This design was run with modified .lib files in place of the original ASAP7 PDK's. Gate delays, capacitances and power were changed (see the excerpt below), so these are not the results of the original ASAP7. The PDK's .lef, .gds and wire RC files are unchanged.

[config.mk]
export PLATFORM = asap7
export DESIGN_NAME = instr_encoder_loader_flat
export DESIGN_NICKNAME = d
export VERILOG_FILES = /design/src/rtl/rv32i_pkg.sv /design/src/rtl/instr_encoder_loader_if.sv /design/src/rtl/sync_fifo.sv /design/src/rtl/instr_encoder_loader.sv /design/src/flat_wrapper.sv
export SDC_FILE = /design/constraint.sdc
export NUM_CORES = 1
export LEC_CHECK = 0
export BC_NLDM_LIB_FILES = /design/modified/asap7sc7p5t_AO_RVT_FF_nldm_211120.lib /design/modified/asap7sc7p5t_INVBUF_RVT_FF_nldm_220122.lib /design/modified/asap7sc7p5t_OA_RVT_FF_nldm_211120.lib /design/modified/asap7sc7p5t_SIMPLE_RVT_FF_nldm_211120.lib /design/modified/asap7sc7p5t_SEQ_RVT_FF_nldm_220123.lib
export BUFFER_PORTS_ARGS = -buffer_cell BUFx2_ASAP7_75t_R
export CAP_MARGIN = 15
export CORE_AREA = 2.5 2.5 22.3 22.5
export CORNER = BC
export DETAILED_ROUTE_END_ITERATION = 12
export DIE_AREA = 0 0 24.8 25
export PLACE_DENSITY_LB_ADDON = 0.05
export SLEW_MARGIN = 20
export SYNTH_ARGS = -nofsm -noshare
export SYNTH_HDL_FRONTEND = slang
export SYNTH_SLANG_ARGS = --single-unit
[constraint.sdc]
# times in ps, capacitances in fF
create_clock -name clk -period 270 [get_ports clk]
set_input_delay 40.5 -clock clk [delete_from_list [all_inputs] [get_ports clk]]
set_output_delay 40.5 -clock clk [all_outputs]
set_load 2 [all_outputs]
[src/rtl/rv32i_pkg.sv]
// rv32i_pkg: shared RV32I opcodes, encoder token kinds and loader FSM states
package rv32i_pkg;
  typedef enum logic [3:0] {
    ENC_R, ENC_I_ALU, ENC_I_SHIFT, ENC_LOAD, ENC_STORE, ENC_BRANCH,
    ENC_JAL, ENC_JALR, ENC_LUI, ENC_AUIPC, ENC_SYSTEM
  } enc_kind_t;
  typedef enum logic [1:0] {S_IDLE, S_LOAD, S_FLUSH, S_DONE} ldr_state_t;
  localparam logic [6:0] OPC_OP     = 7'b0110011;
  localparam logic [6:0] OPC_OP_IMM = 7'b0010011;
  localparam logic [6:0] OPC_LOAD   = 7'b0000011;
  localparam logic [6:0] OPC_STORE  = 7'b0100011;
  localparam logic [6:0] OPC_BRANCH = 7'b1100011;
  localparam logic [6:0] OPC_JAL    = 7'b1101111;
  localparam logic [6:0] OPC_JALR   = 7'b1100111;
  localparam logic [6:0] OPC_LUI    = 7'b0110111;
  localparam logic [6:0] OPC_AUIPC  = 7'b0010111;
  localparam logic [6:0] OPC_SYSTEM = 7'b1110011;
  localparam logic [31:0] NOP_WORD  = 32'h00000013;
endpackage

[src/rtl/instr_encoder_loader_if.sv]
// instr_encoder_loader_if: field-token stream in, IMEM write port out
interface instr_encoder_loader_if #(parameter int AW = 10);
  import rv32i_pkg::*;
  logic            in_valid;
  logic            in_ready;
  enc_kind_t       in_kind;
  logic [2:0]      in_funct3;
  logic            in_alt;
  logic [4:0]      in_rd;
  logic [4:0]      in_rs1;
  logic [4:0]      in_rs2;
  logic [31:0]     in_imm;
  logic            in_last;
  logic            imem_we;
  logic            imem_ready;
  logic [AW-1:0]   imem_addr;
  logic [31:0]     imem_wdata;
  modport master (
    output in_valid, in_kind, in_funct3, in_alt, in_rd, in_rs1, in_rs2, in_imm, in_last, imem_ready,
    input  in_ready, imem_we, imem_addr, imem_wdata
  );
  modport slave (
    input  in_valid, in_kind, in_funct3, in_alt, in_rd, in_rs1, in_rs2, in_imm, in_last, imem_ready,
    output in_ready, imem_we, imem_addr, imem_wdata
  );
endinterface

[src/rtl/sync_fifo.sv]
// sync_fifo: single-clock FIFO with registered count; push+pop allowed when full
module sync_fifo #(
  parameter int W     = 32,
  parameter int DEPTH = 4
) (
  input  logic         clk,
  input  logic         rst,
  input  logic         i_push,
  input  logic         i_pop,
  input  logic [W-1:0] i_data,
  output logic [W-1:0] o_data,
  output logic         o_full,
  output logic         o_empty
);
  localparam int AW = $clog2(DEPTH);
  logic [W-1:0] r_mem [DEPTH];
  logic [AW-1:0] r_wp, r_rp;
  logic [AW:0] r_count;
  logic w_wr, w_rd;
  assign o_full  = r_count == (AW+1)'(DEPTH);
  assign o_empty = r_count == '0;
  assign w_wr    = i_push && (!o_full || i_pop);
  assign w_rd    = i_pop && !o_empty;
  assign o_data  = r_mem[r_rp];
  // Pointers and occupancy; a simultaneous push and pop leaves the count unchanged
  always_ff @(posedge clk or posedge rst)
    if (rst) begin
      r_wp    <= '0;
      r_rp    <= '0;
      r_count <= '0;
    end else begin
      r_wp    <= w_wr ? r_wp + AW'(1) : r_wp;
      r_rp    <= w_rd ? r_rp + AW'(1) : r_rp;
      r_count <= r_count + (AW+1)'(w_wr) - (AW+1)'(w_rd);
    end
  // Storage array needs no reset; only entries below the count are ever read
  always_ff @(posedge clk)
    if (w_wr) r_mem[r_wp] <= i_data;
endmodule

[src/rtl/instr_encoder_loader.sv]
// instr_encoder_loader: encodes RV32I field tokens and writes them into IMEM; ENC_CHECKSUM_EN adds a checksum output
module instr_encoder_loader import rv32i_pkg::*; #(
  parameter int IMEM_AW    = 10,
  parameter int FIFO_DEPTH = 4
) (
  input  logic                 clk,
  input  logic                 rst,
  input  logic                 start,
  instr_encoder_loader_if.slave bus,
  output logic                 core_hold,
  output logic                 busy,
  output logic                 done,
  output logic                 enc_err,
  output logic                 overflow,
  output logic [IMEM_AW:0]     word_count
`ifdef ENC_CHECKSUM_EN
  ,
  output logic [31:0]          checksum
`endif
);
  localparam int CW = IMEM_AW + 1;
  ldr_state_t r_state;
  logic r_enc_vld;
  logic [31:0] r_enc_word;
  logic [CW-1:0] r_issued;
  logic [32:0] w_enc;
  logic [31:0] w_head;
  logic w_full, w_empty, w_pop, w_accept, w_drop, w_push_ok, w_start;

  function automatic logic [32:0] encode(input enc_kind_t k, input logic [2:0] f3, input logic alt,
                                         input logic [4:0] rd, input logic [4:0] rs1, input logic [4:0] rs2,
                                         input logic [31:0] m);
    logic i_ok, b_ok, j_ok;
    logic [32:0] r;
    i_ok = (&m[31:11]) || !(|m[31:11]);
    b_ok = ((&m[31:12]) || !(|m[31:12])) && !m[0];
    j_ok = ((&m[31:20]) || !(|m[31:20])) && !m[0];
    case (k)
      ENC_R:       r = {1'b0, 1'b0, alt, 5'd0, rs2, rs1, f3, rd, OPC_OP};
      ENC_I_ALU:   r = {!i_ok, m[11:0], rs1, f3, rd, OPC_OP_IMM};
      ENC_I_SHIFT: r = {|m[31:5], 1'b0, alt, 5'd0, m[4:0], rs1, f3, rd, OPC_OP_IMM};
      ENC_LOAD:    r = {!i_ok, m[11:0], rs1, f3, rd, OPC_LOAD};
      ENC_STORE:   r = {!i_ok, m[11:5], rs2, rs1, f3, m[4:0], OPC_STORE};
      ENC_BRANCH:  r = {!b_ok, m[12], m[10:5], rs2, rs1, f3, m[4:1], m[11], OPC_BRANCH};
      ENC_JAL:     r = {!j_ok, m[20], m[10:1], m[11], m[19:12], rd, OPC_JAL};
      ENC_JALR:    r = {!i_ok, m[11:0], rs1, 3'b000, rd, OPC_JALR};
      ENC_LUI:     r = {|m[11:0], m[31:12], rd, OPC_LUI};
      ENC_AUIPC:   r = {|m[11:0], m[31:12], rd, OPC_AUIPC};
      ENC_SYSTEM:  r = {1'b0, 25'd0, OPC_SYSTEM};
      default:     r = {1'b1, NOP_WORD};
    endcase
    return r[32] ? {1'b1, NOP_WORD} : r;
  endfunction

  assign w_enc         = encode(bus.in_kind, bus.in_funct3, bus.in_alt, bus.in_rd, bus.in_rs1, bus.in_rs2, bus.in_imm);
  assign bus.in_ready  = (r_state == S_LOAD) && !w_full;
  assign w_accept      = bus.in_valid && bus.in_ready;
  assign w_drop        = r_issued[IMEM_AW];
  assign w_push_ok     = !w_full || w_pop;
  assign w_pop         = bus.imem_we && bus.imem_ready;
  assign w_start       = start && (r_state == S_IDLE || r_state == S_DONE);
  assign bus.imem_we   = !w_empty;
  assign bus.imem_addr = word_count[IMEM_AW-1:0];
  assign bus.imem_wdata = w_head;

  sync_fifo #(.W(32), .DEPTH(FIFO_DEPTH)) u_fifo (
    .clk     (clk),
    .rst     (rst),
    .i_push  (r_enc_vld),
    .i_pop   (w_pop),
    .i_data  (r_enc_word),
    .o_data  (w_head),
    .o_full  (w_full),
    .o_empty (w_empty)
  );

  // Encoded-word stage: reloads whenever the FIFO can absorb what it currently holds
  always_ff @(posedge clk or posedge rst)
    if (rst) begin
      r_enc_vld  <= 1'b0;
      r_enc_word <= '0;
    end else if (w_push_ok) begin
      r_enc_vld  <= w_accept && !w_drop;
      r_enc_word <= w_enc[31:0];
    end

  // Session FSM with registered status; tokens beyond IMEM capacity are dropped at acceptance
  always_ff @(posedge clk or posedge rst)
    if (rst) begin
      r_state    <= S_IDLE;
      core_hold  <= 1'b1;
      busy       <= 1'b0;
      done       <= 1'b0;
      enc_err    <= 1'b0;
      overflow   <= 1'b0;
      word_count <= '0;
      r_issued   <= '0;
    end else begin
      if (w_pop) word_count <= word_count + CW'(1);
      if (w_accept && !w_drop) r_issued <= r_issued + CW'(1);
      if (w_accept && !w_drop && w_enc[32]) enc_err <= 1'b1;
      if (w_accept && w_drop) overflow <= 1'b1;
      case (r_state)
        S_LOAD:  if (w_accept && bus.in_last) r_state <= S_FLUSH;
        S_FLUSH: if (w_empty && !r_enc_vld) begin
          r_state   <= S_DONE;
          busy      <= 1'b0;
          done      <= 1'b1;
          core_hold <= 1'b0;
        end
        default: if (w_start) begin
          r_state    <= S_LOAD;
          busy       <= 1'b1;
          done       <= 1'b0;
          core_hold  <= 1'b1;
          enc_err    <= 1'b0;
          overflow   <= 1'b0;
          word_count <= '0;
          r_issued   <= '0;
        end
      endcase
    end

`ifdef ENC_CHECKSUM_EN
  // Running sum of every word IMEM accepted this session
  always_ff @(posedge clk or posedge rst)
    if (rst) checksum <= '0;
    else if (w_start) checksum <= '0;
    else if (w_pop) checksum <= checksum + w_head;
`endif
endmodule
[src/flat_wrapper.sv]
// flat-port wrapper written by rule: the top's interface ports become plain ports
module instr_encoder_loader_flat import rv32i_pkg::*;
#(
  parameter int IMEM_AW    = 10,
  parameter int FIFO_DEPTH = 4
)
  (clk, rst, start, core_hold, busy, done, enc_err, overflow, word_count, bus_in_valid, bus_in_kind, bus_in_funct3, bus_in_alt, bus_in_rd, bus_in_rs1, bus_in_rs2, bus_in_imm, bus_in_last, bus_imem_ready, bus_in_ready, bus_imem_we, bus_imem_addr, bus_imem_wdata);
  instr_encoder_loader_if bus_i ();
  input  logic clk;
  input  logic rst;
  input  logic start;
  output logic core_hold;
  output logic busy;
  output logic done;
  output logic enc_err;
  output logic overflow;
  output logic [IMEM_AW:0] word_count;
  input wire logic [$bits(bus_i.in_valid)-1:0] bus_in_valid;
  input wire logic [$bits(bus_i.in_kind)-1:0] bus_in_kind;
  input wire logic [$bits(bus_i.in_funct3)-1:0] bus_in_funct3;
  input wire logic [$bits(bus_i.in_alt)-1:0] bus_in_alt;
  input wire logic [$bits(bus_i.in_rd)-1:0] bus_in_rd;
  input wire logic [$bits(bus_i.in_rs1)-1:0] bus_in_rs1;
  input wire logic [$bits(bus_i.in_rs2)-1:0] bus_in_rs2;
  input wire logic [$bits(bus_i.in_imm)-1:0] bus_in_imm;
  input wire logic [$bits(bus_i.in_last)-1:0] bus_in_last;
  input wire logic [$bits(bus_i.imem_ready)-1:0] bus_imem_ready;
  output wire logic [$bits(bus_i.in_ready)-1:0] bus_in_ready;
  output wire logic [$bits(bus_i.imem_we)-1:0] bus_imem_we;
  output wire logic [$bits(bus_i.imem_addr)-1:0] bus_imem_addr;
  output wire logic [$bits(bus_i.imem_wdata)-1:0] bus_imem_wdata;
  assign bus_i.in_valid = bus_in_valid;
  assign bus_i.in_kind = bus_in_kind;
  assign bus_i.in_funct3 = bus_in_funct3;
  assign bus_i.in_alt = bus_in_alt;
  assign bus_i.in_rd = bus_in_rd;
  assign bus_i.in_rs1 = bus_in_rs1;
  assign bus_i.in_rs2 = bus_in_rs2;
  assign bus_i.in_imm = bus_in_imm;
  assign bus_i.in_last = bus_in_last;
  assign bus_i.imem_ready = bus_imem_ready;
  assign bus_in_ready = bus_i.in_ready;
  assign bus_imem_we = bus_i.imem_we;
  assign bus_imem_addr = bus_i.imem_addr;
  assign bus_imem_wdata = bus_i.imem_wdata;
  instr_encoder_loader #(.IMEM_AW(IMEM_AW), .FIFO_DEPTH(FIFO_DEPTH)) u_core (.clk(clk), .rst(rst), .start(start), .bus(bus_i), .core_hold(core_hold), .busy(busy), .done(done), .enc_err(enc_err), .overflow(overflow), .word_count(word_count));
endmodule
[asap7_excerpts/config.mk]
# From asap7/config.mk (excerpt)
# The design's config.mk overrides what is set with ?=.
export DONT_USE_CELLS          = *x1p*_ASAP7* *xp*_ASAP7*
export DONT_USE_CELLS          += SDF* ICG*
export IO_PLACER_H             ?= M4
export IO_PLACER_V             ?= M5
export MIN_ROUTING_LAYER       ?= M2
export MIN_CLK_ROUTING_LAYER   ?= M4
export MAX_ROUTING_LAYER       ?= M7
[asap7_excerpts/tech.lef]
# From asap7/lef/asap7_tech_1x_201209.lef (excerpt)
LAYER M1
  TYPE ROUTING ;
  DIRECTION VERTICAL ;
  PITCH 0.036 ;
  WIDTH 0.018 ;
END M1
LAYER M2
  TYPE ROUTING ;
  DIRECTION HORIZONTAL ;
  WIDTH 0.018 ;
  PITCH 0.045 0.036 ;
END M2
LAYER M3
  TYPE ROUTING ;
  DIRECTION VERTICAL ;
  PITCH 0.036 ;
  WIDTH 0.018 ;
END M3
LAYER M4
  TYPE ROUTING ;
  DIRECTION HORIZONTAL ;
  PITCH 0.048 ;
  WIDTH 0.024 ;
END M4
LAYER M5
  TYPE ROUTING ;
  DIRECTION VERTICAL ;
  PITCH 0.048 ;
  WIDTH 0.024 ;
END M5
LAYER M6
  TYPE ROUTING ;
  DIRECTION HORIZONTAL ;
  PITCH 0.064 ;
  WIDTH 0.032 ;
END M6
LAYER M7
  TYPE ROUTING ;
  DIRECTION VERTICAL ;
  PITCH 0.064 ;
  WIDTH 0.032 ;
  TYPE ROUTING ;
  DIRECTION VERTICAL ;
END M7
# From asap7/lef/asap7sc7p5t_28_R_1x_220121a.lef (excerpt)
SITE asap7sc7p5t
  CLASS CORE ;
  SIZE 0.054 BY 0.270 ;
END asap7sc7p5t
[asap7_excerpts/setRC.tcl]
# From asap7/setRC.tcl (excerpt)
# Resistance in kohm and capacitance in fF, per um of wire. Final timing uses extracted values instead.
set_layer_rc -layer M2 -resistance 4.62311E-02 -capacitance 1.84542E-01
set_layer_rc -layer M3 -resistance 3.63251E-02 -capacitance 1.53955E-01
set_layer_rc -layer M4 -resistance 2.03083E-02 -capacitance 1.89434E-01
set_layer_rc -layer M5 -resistance 1.93005E-02 -capacitance 1.71593E-01
set_layer_rc -layer M6 -resistance 1.18619E-02 -capacitance 1.76146E-01
set_layer_rc -layer M7 -resistance 1.25311E-02 -capacitance 1.47030E-01
set_wire_rc -signal -resistance 3.23151E-02 -capacitance 1.73323E-01
set_wire_rc -clock -resistance 5.13971E-02 -capacitance 1.44549E-01
[asap7_excerpts/modified/cells.lib]
/* modified .lib: these are not the original PDK's values */
/* An excerpt, not the whole library; the values are the modified ones that the flow read. It holds,
   for a selection of cell families, the type with the most total area after synthesis of the first
   run. It also covers part of the worst setup path after synthesis of the first run. Delay tables
   are given for some arcs of that path, cut to the rows and columns near its slews and loads. The
   other tables are samples, cut to their first index points. All files have the units and
   conditions of the first. Other cells, attributes and tables are omitted. */
/* /design/modified/asap7sc7p5t_AO_RVT_FF_nldm_211120.lib (modified) */
library (asap7sc7p5t_AO_RVT_FF_nldm_211120) {
  delay_model : table_lookup;
  capacitive_load_unit (1,ff);
  leakage_power_unit : "1pW";
  time_unit : "1ps";
  voltage_unit : "1V";
  input_threshold_pct_fall : 50;
  input_threshold_pct_rise : 50;
  nom_voltage : 0.77;
  output_threshold_pct_fall : 50;
  output_threshold_pct_rise : 50;
  slew_lower_threshold_pct_fall : 10;
  slew_lower_threshold_pct_rise : 10;
  slew_upper_threshold_pct_fall : 90;
  slew_upper_threshold_pct_rise : 90;
  lu_table_template (delay_template_7x7_x1) {
    variable_1 : input_net_transition;
    variable_2 : total_output_net_capacitance;
  }
  cell (AOI21x1_ASAP7_75t_R) {
    area : 0.11664;
    leakage_power () {
      value : 52.5152;
    }
    pin (Y) {
      direction : output;
      function : "(!A1 * !B) + (!A2 * !B)";
      max_capacitance : 23.04;
      timing () {
        related_pin : "A1";
        timing_sense : negative_unate;
        timing_type : combinational;
        cell_rise (delay_template_7x7_x1) {
          index_1 ("5, 10");
          index_2 ("0.36, 0.72");
          values ( \
            "5.90846, 6.93433", \
            "6.83927, 7.97972" \
          );
        }
      }
    }
    pin (A1) {
      direction : input;
      capacitance : 1.10341;
    }
    pin (A2) {
      direction : input;
      capacitance : 0.969895;
    }
    pin (B) {
      direction : input;
      capacitance : 1.10504;
    }
  }
}
/* /design/modified/asap7sc7p5t_INVBUF_RVT_FF_nldm_220122.lib (modified) */
library (asap7sc7p5t_INVBUF_RVT_FF_nldm_211120) {
  lu_table_template (delay_template_7x7_x1) {
    variable_1 : input_net_transition;
    variable_2 : total_output_net_capacitance;
  }
  cell (BUFx2_ASAP7_75t_R) {
    area : 0.0729;
    leakage_power () {
      value : 54.7965;
    }
    pin (Y) {
      direction : output;
      function : "A";
      max_capacitance : 92.16;
      timing () {
        related_pin : "A";
        timing_sense : positive_unate;
        timing_type : combinational;
        cell_rise (delay_template_7x7_x1) {
          index_1 ("5, 10");
          index_2 ("1.44, 2.88");
          values ( \
            "15.5279, 18.3264", \
            "17.3938, 20.1851" \
          );
        }
      }
    }
    pin (A) {
      direction : input;
      capacitance : 0.438552;
    }
  }
  cell (INVx1_ASAP7_75t_R) {
    area : 0.04374;
    leakage_power () {
      value : 23.4837;
    }
    pin (Y) {
      direction : output;
      function : "!A";
      max_capacitance : 46.08;
      timing () {
        related_pin : "A";
        timing_sense : negative_unate;
        timing_type : combinational;
        cell_rise (delay_template_7x7_x1) {
          index_1 ("5, 10, 20");
          index_2 ("0.72, 1.44");
          values ( \
            "4.16993, 5.75549", \
            "5.35659, 7.10565", \
            "7.03594, 9.35923" \
          );
        }
      }
    }
    pin (A) {
      direction : input;
      capacitance : 0.567484;
    }
  }
}
/* /design/modified/asap7sc7p5t_OA_RVT_FF_nldm_211120.lib (modified) */
library (asap7sc7p5t_OA_RVT_FF_nldm_211120) {
  lu_table_template (delay_template_7x7_x1) {
    variable_1 : input_net_transition;
    variable_2 : total_output_net_capacitance;
  }
  power_lut_template (power_template_7x7_x1) {
    variable_1 : input_transition_time;
    variable_2 : total_output_net_capacitance;
  }
  cell (OA21x2_ASAP7_75t_R) {
    area : 0.10206;
    leakage_power () {
      value : 81.6912;
    }
    pin (Y) {
      direction : output;
      function : "(A1 * B) + (A2 * B)";
      max_capacitance : 92.16;
      timing () {
        related_pin : "A1";
        timing_sense : positive_unate;
        timing_type : combinational;
        cell_rise (delay_template_7x7_x1) {
          index_1 ("5, 10");
          index_2 ("1.44, 2.88, 5.76");
          values ( \
            "19.7251, 22.9166, 28.3834", \
            "21.5682, 24.7605, 30.223" \
          );
        }
      }
      internal_power () {
        related_pin : "B";
        when : "(!A1 * A2)";
        rise_power (power_template_7x7_x1) {
          index_1 ("5, 10, 20");
          index_2 ("1.44, 2.88");
          values ( \
            "0.238788, 0.249839", \
            "0.232299, 0.242617", \
            "0.227069, 0.234452" \
          );
        }
      }
    }
    pin (A1) {
      direction : input;
      capacitance : 0.494686;
    }
    pin (A2) {
      direction : input;
      capacitance : 0.518792;
    }
    pin (B) {
      direction : input;
      capacitance : 0.509057;
    }
  }
}
/* /design/modified/asap7sc7p5t_SIMPLE_RVT_FF_nldm_211120.lib (modified) */
library (asap7sc7p5t_SIMPLE_RVT_FF_nldm_250407) {
  lu_table_template (delay_template_7x7) {
    variable_1 : input_net_transition;
    variable_2 : total_output_net_capacitance;
  }
  power_lut_template (power_template_7x7) {
    variable_1 : input_transition_time;
    variable_2 : total_output_net_capacitance;
  }
  cell (AND2x2_ASAP7_75t_R) {
    area : 0.08748;
    cell_leakage_power : 106.926;
    leakage_power () {
      value : 106.926;
    }
    pin (Y) {
      direction : output;
      function : "(A * B)";
      max_capacitance : 92.16;
      timing () {
        related_pin : "B";
        timing_sense : positive_unate;
        timing_type : combinational;
        cell_rise (delay_template_7x7) {
          index_1 ("5, 10");
          index_2 ("1.44, 2.88");
          values ( \
            "12.8063, 15.0163", \
            "14.0865, 16.287" \
          );
        }
      }
    }
    pin (A) {
      direction : input;
      capacitance : 0.497664;
    }
    pin (B) {
      direction : input;
      capacitance : 0.50777;
    }
  }
  cell (AND3x1_ASAP7_75t_R) {
    area : 0.08748;
    pin (Y) {
      direction : output;
      function : "(A * B * C)";
      max_capacitance : 46.08;
      timing () {
        related_pin : "C";
        timing_sense : positive_unate;
        timing_type : combinational;
        cell_fall (delay_template_7x7) {
          index_1 ("20, 40, 80");
          index_2 ("1.44, 2.88, 5.76");
          values ( \
            "15.803, 18.9441, 24.9037", \
            "19.4165, 22.6101, 28.6312", \
            "24.3857, 27.6522, 33.6838" \
          );
        }
      }
    }
    pin (A) {
      direction : input;
      capacitance : 0.574923;
    }
    pin (B) {
      direction : input;
      capacitance : 0.538953;
    }
    pin (C) {
      direction : input;
      capacitance : 0.567967;
    }
  }
  cell (FAx1_ASAP7_75t_R) {
    area : 0.20412;
    cell_leakage_power : 81.4408;
    leakage_power () {
      value : 81.4408;
    }
    pin (CON) {
      direction : output;
      function : "(!A * !B) + (!A * !CI) + (!B * !CI)";
      max_capacitance : 46.08;
      timing () {
        related_pin : "A";
        timing_sense : negative_unate;
        timing_type : combinational;
        cell_rise (delay_template_7x7) {
          index_1 ("5, 10, 20");
          index_2 ("0.72, 1.44, 2.88");
          values ( \
            "11.3773, 14.4391, 20.4952", \
            "12.4743, 15.5463, 21.6204", \
            "14.481, 17.5529, 23.6423" \
          );
        }
      }
    }
    pin (SN) {
      direction : output;
      function : "(A * B * !CI) + (A * !B * CI) + (!A * B * CI) + (!A * !B * !CI)";
      max_capacitance : 46.08;
    }
    pin (A) {
      direction : input;
      capacitance : 1.59376;
    }
    pin (B) {
      direction : input;
      capacitance : 1.74874;
    }
    pin (CI) {
      direction : input;
      capacitance : 1.28801;
    }
  }
  cell (NAND2x1_ASAP7_75t_R) {
    area : 0.08748;
    cell_leakage_power : 51.8462;
    leakage_power () {
      value : 51.8462;
    }
    pin (Y) {
      direction : output;
      function : "(!A) + (!B)";
      max_capacitance : 46.08;
      timing () {
        related_pin : "A";
        timing_sense : negative_unate;
        timing_type : combinational;
        cell_rise (delay_template_7x7) {
          index_1 ("5, 10, 20");
          index_2 ("0.72, 1.44, 2.88");
          values ( \
            "9.77122, 12.2941, 17.1981", \
            "11.8364, 14.3743, 19.3118", \
            "15.4908, 18.5105, 23.6426" \
          );
        }
      }
      internal_power () {
        related_pin : "B";
        rise_power (power_template_7x7) {
          index_1 ("5, 10, 20");
          index_2 ("0.72, 1.44");
          values ( \
            "0.32633, 0.356784", \
            "0.297632, 0.324054", \
            "0.287487, 0.303293" \
          );
        }
      }
    }
    pin (A) {
      direction : input;
      capacitance : 0.873974;
    }
    pin (B) {
      direction : input;
      capacitance : 0.875246;
    }
  }
  cell (NOR2x1_ASAP7_75t_R) {
    area : 0.08748;
    cell_leakage_power : 26.1476;
    leakage_power () {
      value : 26.1476;
    }
    pin (Y) {
      direction : output;
      function : "(!A * !B)";
      max_capacitance : 46.08;
      timing () {
        related_pin : "A";
        timing_sense : negative_unate;
        timing_type : combinational;
        cell_rise (delay_template_7x7) {
          index_1 ("5, 10");
          index_2 ("0.72, 1.44");
          values ( \
            "6.93307, 8.86336", \
            "8.1784, 10.1703" \
          );
        }
      }
    }
    pin (A) {
      direction : input;
      capacitance : 0.81708;
    }
    pin (B) {
      direction : input;
      capacitance : 0.828143;
    }
  }
  cell (OR4x1_ASAP7_75t_R) {
    area : 0.10206;
    cell_leakage_power : 83.3139;
    leakage_power () {
      value : 83.3139;
    }
    pin (Y) {
      direction : output;
      function : "(A) + (B) + (C) + (D)";
      max_capacitance : 46.08;
      timing () {
        related_pin : "D";
        timing_sense : positive_unate;
        timing_type : combinational;
        cell_fall (delay_template_7x7) {
          index_1 ("10, 20, 40");
          index_2 ("0.72, 1.44, 2.88");
          values ( \
            "33.3659, 37.018, 42.9895", \
            "35.2788, 38.9409, 44.9122", \
            "38.2971, 42.0369, 48.0943" \
          );
        }
      }
    }
    pin (A) {
      direction : input;
      capacitance : 0.512405;
    }
    pin (B) {
      direction : input;
      capacitance : 0.478643;
    }
    pin (C) {
      direction : input;
      capacitance : 0.477621;
    }
    pin (D) {
      direction : input;
      capacitance : 0.491746;
    }
  }
  cell (OR5x1_ASAP7_75t_R) {
    area : 0.11664;
    pin (Y) {
      direction : output;
      function : "(A) + (B) + (C) + (D) + (E)";
      max_capacitance : 46.08;
      timing () {
        related_pin : "D";
        timing_sense : positive_unate;
        timing_type : combinational;
        cell_fall (delay_template_7x7) {
          index_1 ("10, 20, 40");
          index_2 ("0.72, 1.44, 2.88");
          values ( \
            "40.575, 44.6093, 51.1419", \
            "42.6747, 46.7088, 53.2378", \
            "46.218, 50.2888, 56.8538" \
          );
        }
      }
    }
    pin (A) {
      direction : input;
      capacitance : 0.442525;
    }
    pin (B) {
      direction : input;
      capacitance : 0.407533;
    }
    pin (C) {
      direction : input;
      capacitance : 0.40597;
    }
    pin (D) {
      direction : input;
      capacitance : 0.406286;
    }
    pin (E) {
      direction : input;
      capacitance : 0.438086;
    }
  }
  cell (TIEHIx1_ASAP7_75t_R) {
    area : 0.04374;
    cell_leakage_power : 0.544853;
    leakage_power () {
      value : 0.544853;
    }
    pin (H) {
      direction : output;
      function : "1";
    }
  }
  cell (XNOR2x2_ASAP7_75t_R) {
    area : 0.16038;
    cell_leakage_power : 112.686;
    leakage_power () {
      value : 112.686;
    }
    pin (Y) {
      direction : output;
      function : "(A * B) + (!A * !B)";
      max_capacitance : 92.16;
      timing () {
        related_pin : "B";
        timing_sense : non_unate;
        timing_type : combinational;
        cell_rise (delay_template_7x7) {
          index_1 ("10, 20");
          index_2 ("1.44, 2.88, 5.76");
          values ( \
            "21.0956, 23.2937, 27.2386", \
            "23.6508, 25.8476, 29.7955" \
          );
        }
      }
    }
    pin (A) {
      direction : input;
      capacitance : 0.995661;
    }
    pin (B) {
      direction : input;
      capacitance : 0.933193;
    }
  }
}
/* /design/modified/asap7sc7p5t_SEQ_RVT_FF_nldm_220123.lib (modified) */
library (asap7sc7p5t_SEQ_RVT_FF_nldm_220123) {
  lu_table_template (delay_template_7x7) {
    variable_1 : input_net_transition;
    variable_2 : total_output_net_capacitance;
  }
  power_lut_template (passive_power_template_7x1) {
    variable_1 : input_transition_time;
  }
  cell (DFFASRHQNx1_ASAP7_75t_R) {
    area : 0.37908;
    pin (QN) {
      direction : output;
      function : "IQN";
      max_capacitance : 46.08;
      timing () {
        related_pin : "CLK";
        timing_sense : non_unate;
        timing_type : rising_edge;
        cell_fall (delay_template_7x7) {
          index_1 ("5, 10, 20");
          index_2 ("1.44, 2.88, 5.76");
          values ( \
            "50.5509, 58.4457, 70.4874", \
            "52.4724, 60.3681, 72.4061", \
            "55.9674, 63.8739, 75.9125" \
          );
        }
      }
    }
    pin (CLK) {
      direction : input;
      capacitance : 0.417616;
    }
    pin (D) {
      direction : input;
      capacitance : 0.517446;
    }
    pin (RESETN) {
      direction : input;
      capacitance : 0.666414;
    }
    pin (SETN) {
      direction : input;
      capacitance : 0.966502;
    }
    ff (IQN,IQNN) {
      clear : "!SETN";
      clocked_on : "CLK";
      next_state : "!D";
      preset : "!RESETN";
    }
  }
  cell (DFFHQNx1_ASAP7_75t_R) {
    area : 0.2916;
    leakage_power () {
      value : 96.4467;
    }
    pin (QN) {
      direction : output;
      function : "IQN";
      max_capacitance : 46.08;
    }
    pin (CLK) {
      direction : input;
      capacitance : 0.433268;
      internal_power () {
        when : "(!D * !QN)";
        fall_power (passive_power_template_7x1) {
          index_1 ("5, 10, 20");
          values ( \
            "0.649645, 0.644401, 0.639734" \
          );
        }
      }
    }
    pin (D) {
      direction : input;
      capacitance : 0.51572;
    }
    ff (IQN,IQNN) {
      clocked_on : "CLK";
      next_state : "!D";
    }
  }
}
(results with the modified .lib)
* Word-level counts from Yosys, hierarchy flattened *
Memories as Yosys holds them, arrays and structs flattened.
Cells that the tools add are included.

cells by class
  add/subtract/negate cells = 6
  equal/unequal tests = 16
  multiplexer cells = 26
  bitwise operators = 1
  reductions and logical operators = 45

operators with widths
  kind                                                  count
  one-hot mux 33 bit (11 select lines)                  1
  two-way mux 11 bit                                    6
  two-way mux 33 bit                                    1
  OR reduction 27 bit                                   1
  OR reduction 12 bit                                   2
  adder 11 x 1 -> 11 bit (second input constant)        2
  AND reduction 21 bit                                  1
  OR reduction 21 bit                                   1
  AND reduction 20 bit                                  1
  OR reduction 20 bit                                   1
  equality test 4 x 3 -> 1 bit (second input constant)  4
  logical AND 1 bit                                     13
  equality test 4 bit (second input constant)           3
  two-way mux 1 bit                                     12
  AND reduction 12 bit                                  1
  zero test 1 bit                                       11
  equality test 4 x 2 -> 1 bit (second input constant)  2
  two-way mux 2 bit                                     3
  AND reduction 3 bit                                   2
  logical OR 1 bit                                      5
  adder 2 x 1 -> 2 bit (second input constant)          2
  equality test 2 bit (second input constant)           2
  equality test 4 x 1 -> 1 bit (second input constant)  1
  zero test 4 bit                                       1
  14 further kinds                                      15

word-level totals
  bits in registers = 69
  bits in writable memories = 128
  input bits = 61
  output and inout port bits = 60
  word-level logic and storage cells = 108
  memories = 1

memories
  name                 words  width  rd ports  clocked after memory_dff  write ports  RTL line         RTL
  u_core.u_fifo.r_mem  4      32     1         0                         1            sync_fifo.sv:16  logic [W-1:0] r_mem [DEPTH];

* Depth between registers and ports, before layout *
Gate-level depths: netlist of the first run.

  word-level depth = 11
  gate-level depth with buffers = 9
  mapped depth without buffers = 8

* Hierarchy *
A second synthesis of the first run with hierarchy kept.

second synthesis, totals
  cells, all modules = 1095
  area total of the unflattened synthesis = 142.869 um^2

modules (own cells, without submodules)
  module                times used  cells an instance  area an instance (um^2)  seq. area each (um^2)
  sync_fifo             1           711                90.571                   39.978
  instr_encoder_loader  1           384                52.298                   23.124

* Worst setup path after synthesis of the first run *
No wires, ideal clock.

  path kind = flip-flop to flip-flop
  start point = register u_core.u_fifo.r_count[1]
  end point = register u_core.word_count[10]
  library setup time = 18.2 ps
  arrival time = 261.6 ps
  data required time = 251.8 ps
  slack = -9.8 ps
  stages on the path, launching flop included = 7
  buffers on the path = 0
  clock period less this slack = 279.8 ps
  path through = DFFASRHQNx1 > AND3x1 > OR5x1 > OR4x1 > OR4x1 > XNOR2x2 > AND2x2

on the way
  cells in the longest elaborated chain, start to end = 6

RTL lines
  element                 RTL line                     RTL
  start, declared         sync_fifo.sv:18              logic [AW:0] r_count;
  start signal, assigned  sync_fifo.sv:34              r_count <= r_count + (AW+1)'(w_wr) - (AW+1)'(w_rd);
  zero test 3 bit (*)     sync_fifo.sv:21              assign o_empty = r_count == '0;
  zero test 1 bit (*)     instr_encoder_loader.sv:62   assign bus.imem_we = !w_empty;
  logical AND 1 bit (*)   instr_encoder_loader.sv:60   assign w_pop = bus.imem_we && bus.imem_ready;
  two-way mux 11 bit (*)  instr_encoder_loader.sv:99   if (w_pop) word_count <= word_count + CW'(1);
  two-way mux 11 bit      instr_encoder_loader.sv:111  default: if (w_start) begin
  two-way mux 11 bit (*)  instr_encoder_loader.sv:103  case (r_state)
  end signal, assigned    instr_encoder_loader.sv:99
  end, declared           instr_encoder_loader.sv:15   output logic [IMEM_AW:0] word_count

Mark *: on every way between the ends. The rest lies on a longest branch, timed or not.
A chain may end at the register's enable or synchronous reset.

* Final worst setup path of the first run *
  start point = register u_core.u_fifo.r_rp[0]
  end point = output port bus_imem_wdata[20]

on the way
  cells in the longest elaborated chain, start to end = 1

RTL lines
  element                 RTL line            RTL
  start, declared         sync_fifo.sv:17     logic [AW-1:0] r_wp, r_rp;
  start signal, assigned  sync_fifo.sv:33     r_rp <= w_rd ? r_rp + AW'(1) : r_rp;
  memory (4 x 32 bit)     n/a
  end, declared           flat_wrapper.sv:31  output wire logic [$bits(bus_i.imem_wdata)-1:0] bus_imem_wdata;

No other way between the ends.

* Use of the excerpt's cells after synthesis of the first run *
instances and area
  cell type         count  area (um^2)
  DFFHQNx1          124    36.158
  DFFASRHQNx1       68     25.777
  NAND2x1           119    10.410
  OA21x2            75     7.654
  AOI21x1           65     7.582
  AND2x2            72     6.299
  BUFx2             77     5.613
  INVx1             100    4.374
  NOR2x1            43     3.762
  OR4x1             20     2.041
  AND3x1            23     2.012
  XNOR2x2           10     1.604
  OR5x1             2      0.233
  FAx1              1      0.204
  TIEHIx1           1      0.044
  other types (25)  247    29.699
  total             1047   143.467

* Cell delays on the worst setup path before layout of the first run *
No wires, ideal clock.

start of the path
  path kind = flip-flop to flip-flop
  launch clock arrival = 0.0 ps

arc by arc
  cell type    timing arc  edge in and out  input slew (ps)  load capacitance (fF)  cell delay (ps)  output arrival (ps)
  DFFASRHQNx1  CLK -> QN   rise -> fall     0.0              4.24                   62.2             62.2
  AND3x1       C -> Y      fall -> fall     41.6             4.77                   26.8             89.0
  OR5x1        D -> Y      fall -> fall     22.7             2.85                   53.6             142.6
  OR4x1        D -> Y      fall -> fall     28.7             2.85                   46.2             188.7
  OR4x1        D -> Y      fall -> fall     26.6             1.37                   39.6             228.3
  XNOR2x2      B -> Y      fall -> rise     17.4             0.51                   21.6             249.9
  AND2x2       B -> Y      rise -> rise     6.1              0.52                   11.7             261.6

end of the path
  arrival time = 261.6 ps
  data required time = 251.8 ps
  slack = -9.8 ps

(results with the modified .lib)
==> impl_metrics.env, run 1 <==
export IMPL_dp_hpwl_um=2430
export IMPL_root_buffer="BUFx4"
export IMPL_n_fill_cell=2020
export IMPL_synthFlopType="DFFHQNx1"
export IMPL_grt_pass1_vias=9080
export IMPL_clk_latency_ps=72
export IMPL_avgSynthCellArea_um2=0.137
export IMPL_violations="negative setup slack"
export IMPL_num_vias=9653
export IMPL_nets=1366
export IMPL_grt_max_degree=41
export IMPL_synthCells=1047
export IMPL_finalCritPeriodShare_pct=113
export IMPL_route_m4_wl_um=325
export IMPL_slew_headroom_pct=64.6
export IMPL_setup_viol=32
export IMPL_worst_setup_path_end_kind="output port"
export IMPL_routed_via_density=6.60
export IMPL_cts_buffer_depth=2
export IMPL_path_class="flip-flop to output port"
export IMPL_startpoint_type="flip-flop"
export IMPL_cts_buffers=17
export IMPL_std_cell_rows=73
export IMPL_final_cells=1463
export IMPL_overflow=0
export IMPL_synthesis_area_um2=143
export IMPL_worstMarginPinSlew_ps=113
export IMPL_hold_viol_final=0
export IMPL_m3WireLength_um=1470
export IMPL_worstHoldStart="start"
export IMPL_cts_tree="built"
export IMPL_min_to="u_core.r_state[1]$_DFFE_PP0P_"
export IMPL_fin_skew_ps=3.84
export IMPL_r2r_setup_slack_ps=4
export IMPL_area_growth_pct=18.0
export IMPL_setup_tns_ps=-938
export IMPL_drt_wl_total_um=3330
export IMPL_port_buffers=120
export IMPL_gp_congestion=0.551
export IMPL_ant_nets=0
export IMPL_die_area_um2=620
export IMPL_clock_sinks=192
export IMPL_irDropWorstVdd_mv=8.79
export IMPL_cap_violations=0
export IMPL_clk_pin_slew_worst_paths_ps=15
export IMPL_r2r_cells=8
export IMPL_die_h_um=25
export IMPL_drv_slew=0
export IMPL_yosysSeqAreaShare_pct=43.2
export IMPL_grt_usage_pct=6.53
export IMPL_rsz0062_at_grt="yes"
export IMPL_dp_cells=1333
export IMPL_r2r_start="u_core.u_fifo.r_count[0]$_DFF_PP0_"
export IMPL_crit_fanout=24
export IMPL_fin_ws_ps=-35.4
export IMPL_min_period_ps=305
export IMPL_layout_drive_gt1_share_pct=40.7
export IMPL_antennaDiodeCount=0
export IMPL_die_x_um=24.8
export IMPL_outcome="finished with violations"
export IMPL_power_density_nw_per_um2=34600
export IMPL_cp_data_arrival_time_ps=265
export IMPL_start_util_pct=36.9
export IMPL_cp_data_required_time_ps=230
export IMPL_ctsHtreeMaxLevel=4
export IMPL_static_leakage_power_nw=70.7
export IMPL_first_iter_violations=163
export IMPL_ys_async_sr_fraction_pct=35.4
export IMPL_ys_types=40
export IMPL_drtPass1Iterations=3
export IMPL_max_freq_ghz=3.27
export IMPL_io_pins=121
export IMPL_core_um2=388
export IMPL_min_path_type="input pin to flip-flop"
export IMPL_whs_path_depth=4
export IMPL_drc=0
export IMPL_grt_pass1_wl_um=5090
export IMPL_wl_m2_um=1460
export IMPL_wl_per_cell_um=2.27
export IMPL_ys_ff_latch=192
export IMPL_yosysWarningCount=1
export IMPL_r2r_end="u_core.r_enc_word[25]$_DFFE_PP0P_"
==> metrics by stage <==
| step | utilization (%) | total power, mW | setup slack (ps) | hold WS (ps) | area (um^2) |
|---|---|---|---|---|---|
| 2_1_floorplan | - | 4.16 | -4.18 | 40.9 | 146 |
| 5_1_grt | 43.6 | 6.10 | -48.5 | 0.300 | 169 |
| 3_3_place_gp | 39.9 | 4.69 | -18.8 | 45.8 | 155 |
| 4_1_cts | 43.0 | 5.82 | -38.6 | 0.0393 | 167 |
| 3_5_place_dp | 39.9 | 4.70 | -18.8 | 45.5 | 155 |
| 6_report | 43.6 | 5.86 | -35.4 | 5.64 | 169 |
==> what timing repair did <==
action | CTS | global route
setup endpoints to repair | 33 | 77
gates resized for setup | 24 | 26
hold endpoints to repair | 34 | 9
setup buffers | 4 | 13
hold buffers | 80 | 9
pin swaps | 1 | 8
gates cloned | 0 | 1
==> per-layer routing <==
metal  vias up  share of wire [%]  GRT usage (%)
M6           0                  0              0
M7           -                  0              0
M2        5382                 44           14.9
M1        3918                  -              -
M4          50                9.8           3.64
M3         303                 44           12.0
M5           0                2.1           1.54
==> kinds of logic (layout without fill, tap and decap cells) <==
| family | after synthesis | count (layout) | share of synthesized area [%] |
|---|---|---|---|
| AOI/OAI and AO/OA | 316 | 316 | 24.8 |
| xor gates and xnor gates | 13 | 13 | 1.45 |
| adders and majority gates | 1 | 1 | 0.142 |
| buffers and inverters | 211 | 414 | 10.8 |
| DFF | 192 | 192 | 43.2 |
| other | 1 | 68 | 0.0305 |
| and+or+nand+nor | 313 | 313 | 19.6 |
==> state kept, by name (all words and copies together), names as in the netlist, 2 cells and up <==
name	cells
u_core.u_fifo.r_mem	124
u_core.r_enc_word	31
u_core.r_issued	11
u_core.word_count	11
u_core.u_fifo.r_count	3
u_core.r_state	2
u_core.u_fifo.r_rp	2
u_core.u_fifo.r_wp	2
==> area by class of cell <==
class / count / area, um^2 / area share, %
multi-input cells: 643 / 66.4 / 39.2
tie cells: 68 / 2.97 / 1.76
repair buffers: 282 / 24.0 / 14.2
clock buffers: 25 / 4.69 / 2.77
flip-flops and latches: 192 / 61.9 / 36.6
clock inverters: 7 / 0.583 / 0.345
inverters: 100 / 4.37 / 2.58
well taps: 146 / 4.26 / 2.52
==> synth_stat cells (3+ instances only) <==
master       number  area (um^2)
BUFx6f           23         3.35
OA21x2           75         7.65
DFFHQNx1        124         36.2
OA211x2          37         4.32
OR3x1            11        0.962
DFFASRHQNx1      68         25.8
BUFx12f           5         1.31
XNOR2x2          10         1.60
XOR2x2            3        0.481
AO32x1            5        0.583
AOI22x1          19         2.77
AND4x1            6        0.612
INVx1           100         4.37
OAI21x1           7        0.816
AND2x2           72         6.30
BUFx2            77         5.61
OR4x1            20         2.04
AO222x2           4        0.700
AOI21x1          65         7.58
AND3x1           23         2.01
BUFx3             3        0.262
NAND2x1         119         10.4
AO21x1           70         6.12
OR2x2             9        0.787
AND4x2            3        0.350
NOR2x1           43         3.76
OAI22x1          29         4.23
==> critical path, cell delays in order (launching register included) <==
cell and delay (ps):
DFFASRHQNx1 55, BUFx6f 25, BUFx12f 25, NAND2x1 9, OA211x2 33, AO21x1 19
BUFx3 19
==> layout by cell type, fill, tap and decap left out, types with 4 or more instances in the layout <==
cell type / Yosys / final
OA211x2: 37 / 37
TIEHIx1: 1 / 68
OAI21x1: 7 / 7
BUFx12f: 5 / 5
BUFx10: 0 / 16
OA21x2: 75 / 75
OR3x1: 11 / 10
AND4x1: 6 / 6
AND2x2: 72 / 72
NOR2x1: 43 / 43
NAND2x1: 119 / 116
AOI22x1: 19 / 19
INVx1: 100 / 100
AO222x2: 4 / 4
DFFHQNx1: 124 / 124
BUFx2: 77 / 178
OR2x2: 9 / 8
AOI21x1: 65 / 65
AO32x1: 5 / 5
XNOR2x2: 10 / 10
OR4x1: 20 / 20
AND3x1: 23 / 22
AO21x1: 70 / 70
INVx4: 0 / 4
BUFx3: 3 / 84
DFFASRHQNx1: 68 / 68
BUFx6f: 23 / 17
OAI22x1: 29 / 29
==> power by group <==
part / switching, mW / total, mW / internal (mW)
clock: 0.353 / 0.985 / 0.632
sequential: 0.217 / 1.79 / 1.57
combinational: 1.19 / 3.08 / 1.89
==> worst max path at each step <==
stage	end	startpoint	slack [ps]
4_1_cts	bus_imem_wdata[3]	u_core.u_fifo.r_rp[0]$_DFFE_PP0P_	-39
6_report	bus_imem_wdata[20]	u_core.u_fifo.r_rp[0]$_DFFE_PP0P_	-35
3_3_place_gp	u_core.r_enc_word[31]$_DFFE_PP0P_	bus_in_imm[9]	-19
3_5_place_dp	u_core.r_enc_word[15]$_DFFE_PP0P_	bus_in_imm[9]	-19
2_1_floorplan	u_core.word_count[10]$_DFF_PP0_	u_core.u_fifo.r_count[1]$_DFF_PP0_	-4
5_1_grt	bus_imem_wdata[4]	u_core.u_fifo.r_rp[0]$_DFFE_PP0P_	-48
Power figures use the tool's default switching activity.
==> run 2: changes to the inputs <==
--- a/config.mk
+++ b/config.mk
@@ -16,4 +16,6 @@
 export SLEW_MARGIN = 20
 export SYNTH_ARGS = -nofsm -noshare
 export SYNTH_HDL_FRONTEND = slang
+export SYNTH_HIERARCHICAL = 1
+export SYNTH_MINIMUM_KEEP_SIZE = 0
 export SYNTH_SLANG_ARGS = --single-unit
(results with the modified .lib)
==> impl_metrics.env, run 2 <==
export IMPL_static_leakage_power_nw=70.9
export IMPL_rsz0062_at_grt="yes"
export IMPL_ys_async_sr_fraction_pct=34.7
export IMPL_grt_max_degree=35
export IMPL_r2r_start="u_core/u_fifo/r_count[0]$_DFF_PP0_"
export IMPL_outcome="finished with violations"
export IMPL_startpoint_type="flip-flop"
export IMPL_clock_sinks=196
export IMPL_routed_via_density=6.92
export IMPL_r2r_setup_slack_ps=-8
export IMPL_io_pins=121
export IMPL_yosysMostFrequentCell="INVx1"
export IMPL_crit_fanout=13
export IMPL_path_cells="BUFx6f, BUFx6f, NAND2x1, OA211x2, AO21x1, BUFx2"
export IMPL_max_stage_delay_ps=55
export IMPL_hold_viol_final=0
export IMPL_use_m4_pct=3.25
export IMPL_ys_ff_latch=196
export IMPL_grt_pass1_wl_um=5200
export IMPL_setup_tns_ps=-991
export IMPL_cts_buffers=17
export IMPL_overflow=0
export IMPL_top_usage_layer="M2"
export IMPL_ant_nets=0
export IMPL_drtPass1Iterations=2
export IMPL_synth_top_area_share_pct=26.1
export IMPL_final_cell_mix="131 x INVx1, 128 x DFFHQNx1, 123 x AO21x1, 112 x BUFx2, 112 x NAND2x1"
export IMPL_synthTopCellsByArea="DFFHQNx1 26%, DFFASRHQNx1 18%, AO21x1 7.5%"
export IMPL_finalCritPeriodShare_pct=113
export IMPL_drt_wl_total_um=3450
export IMPL_largestRegisters="u_core/u_fifo/r_mem: 128 flops, u_core/r_enc_word: 31 flops"
export IMPL_path_class="flip-flop to output port"
export IMPL_max_freq_ghz=3.27
export IMPL_cp_data_arrival_time_ps=266
export IMPL_min_period_ps=306
export IMPL_slew_headroom_pct=70.8
export IMPL_ys_types=39
export IMPL_root_buffer="BUFx4"
export IMPL_crit_family="buffers and inverters"
export IMPL_std_cell_rows=73
export IMPL_num_vias=10200
export IMPL_yosysSeqAreaShare_pct=44.2
export IMPL_die_x_um=24.8
export IMPL_ctsHtreeMaxLevel=4
export IMPL_crit_path_frequent_cell="BUFx6f"
export IMPL_place_area_um2=161
export IMPL_irDropWorstVdd_mv=6.94
export IMPL_cts_tree="built"
export IMPL_nets=1374
export IMPL_die_h_um=25
export IMPL_avgSynthCellArea_um2=0.130
export IMPL_cp_slowest_cell="DFFASRHQNx1"
export IMPL_cts_buffer_depth=2
export IMPL_synthCells=1095
export IMPL_clk_pin_slew_worst_paths_ps=19
export IMPL_power_density_nw_per_um2=33600
export IMPL_first_iter_violations=228
export IMPL_r2r_end="u_core/r_issued[9]$_DFF_PP0_"
export IMPL_drv_slew=0
export IMPL_clk_latency_ps=74
export IMPL_synthesis_area_um2=143
export IMPL_critPathBufInv=3
export IMPL_layout_drive_gt1_share_pct=36.8
export IMPL_min_path_type="input pin to async pin"
export IMPL_largest_register="u_core/u_fifo/r_mem"
export IMPL_worstMarginPinSlew_ps=93.3
export IMPL_antennaDiodeCount=0
export IMPL_core_um2=388
export IMPL_use_m3_pct=12.1
export IMPL_dp_hpwl_um=2570
export IMPL_final_common_cell="INVx1"
export IMPL_yosys_area_top_type="DFFHQNx1"
export IMPL_cap_violations=0
export IMPL_violations="negative setup slack"
export IMPL_final_area_um2=170
export IMPL_cp_data_required_time_ps=230
export IMPL_area_growth_pct=19.0
export IMPL_drc=0
export IMPL_setup_viol=35
export IMPL_grt_pass1_vias=9087
export IMPL_fin_ws_ps=-36.2
export IMPL_port_buffers=120
export IMPL_start_util_pct=36.8
export IMPL_globalRoutem2Util_pct=15.7
export IMPL_ys_top_cells_by_count="133 x INVx1, 128 x DFFHQNx1, 123 x AO21x1"
export IMPL_grt_usage_pct=6.65
export IMPL_largest_register_ffs=128
export IMPL_power_total_mw=5.71
export IMPL_gp_congestion=0.551
export IMPL_wl_per_cell_um=2.34
export IMPL_r2r_cells=7
export IMPL_fin_skew_ps=4.93
export IMPL_worst_setup_path_end_kind="output port"
export IMPL_yosysWarningCount=34
export IMPL_synthFlopType="DFFHQNx1"
export IMPL_die_area_um2=620
==> run 2: changes by cell type in the layout (fill, tap and decap cells not counted), sizes merged, moves of 18 or more <==
cell | before | now
AOI22 | 19 | 1
AND2 | 72 | 15
AND3 | 23 | 55
OAI22 | 29 | 0
NOR2 | 43 | 77
AND4 | 9 | 30
AO21 | 70 | 162
INV | 107 | 143
AOI21 | 65 | 4
BUF | 307 | 242
==> run 2: metrics by stage <==
step / cells / hold slack [ps] / utilization, % / setup slack (ps)
4_1_cts: 1466 / 0.0101 / 43.7 / -39.4
3_5_place_dp: 1412 / 42.4 / 41.5 / -11.2
6_report: 1471 / 3.73 / 43.8 / -36.2
3_3_place_gp: 1412 / 42.2 / 41.5 / -11.1
5_1_grt: 1471 / 0.0478 / 43.8 / -48.3
2_1_floorplan: 1161 / 35.0 / - / -59.1
==> run 2: cell families after synthesis <==
group                      share of synthesized area [%]
AOI/OAI and AO/OA                                   23.5
xor gates and xnor gates                            1.80
adders and majority gates                          0.143
buffers and inverters                               9.26
DFF                                                 44.2
other                                             0.0612
and+or+nand+nor                                     21.1
==> run 2: layout make-up <==
class,instances,area (um^2)
Clock inverter,10,1.09
Timing Repair Buffer,220,19.5
Tie cell,68,2.97
Tap cell,146,4.26
Inverter,134,5.93
Fill cell,2087,219
Multi-Input combinational cell,675,68.3
Sequential cell,196,63.1
Clock buffer,22,4.74
==> run 2: worst min-delay path, stage by stage <==
cell   delay (ps)
BUFx2          12
BUFx2          15
BUFx2          16
INVx1          25
==> run 2: metal layers <==
| metal | wire length, um | vias to the layer above |
|---|---|---|
| M1 | - | 4032 |
| M2 | 1500 | 5638 |
| M3 | 1520 | 431 |
| M4 | 349 | 72 |
| M5 | 77 | 0 |
| M6 | 0 | 0 |
| M7 | 0 | - |
==> run 2: worst max-delay path by stage <==
| stage | startpoint | endpoint | slack [ps] | cells after the start |
|---|---|---|---|---|
| after global routing | u_core/u_fifo/r_rp[0]$_DFFE_PP0P_ | bus_imem_wdata[28] | -48 | 6 |
| after floorplan | u_core/u_fifo/r_count[1]$_DFF_PP0_ | u_core/r_issued[9]$_DFF_PP0_ | -59 | 9 |
| after detailed placement | u_core/u_fifo/r_count[1]$_DFF_PP0_ | u_core/r_issued[8]$_DFF_PP0_ | -11 | 8 |
| final | u_core/u_fifo/r_rp[0]$_DFFE_PP0P_ | bus_imem_wdata[28] | -36 | 6 |
| after global placement | u_core/u_fifo/r_count[1]$_DFF_PP0_ | u_core/r_issued[8]$_DFF_PP0_ | -11 | 8 |
| after CTS | u_core/u_fifo/r_rp[0]$_DFFE_PP0P_ | bus_imem_wdata[28] | -39 | 6 |
==> run 2: repair_timing <==
action,in CTS,in global routing
gates cloned,0,0
pin swaps,7,4
setup buffers,10,1
setup endpoints to repair,39,39
resized for setup,30,0
hold buffers,12,4
endpoints found under the hold margin,26,4
==> run 2: where the power goes <==
group	switching [mW]	internal, mW
clock network	0.375	0.668
registers	0.230	1.51
logic	1.16	1.78
total	1.76	3.95
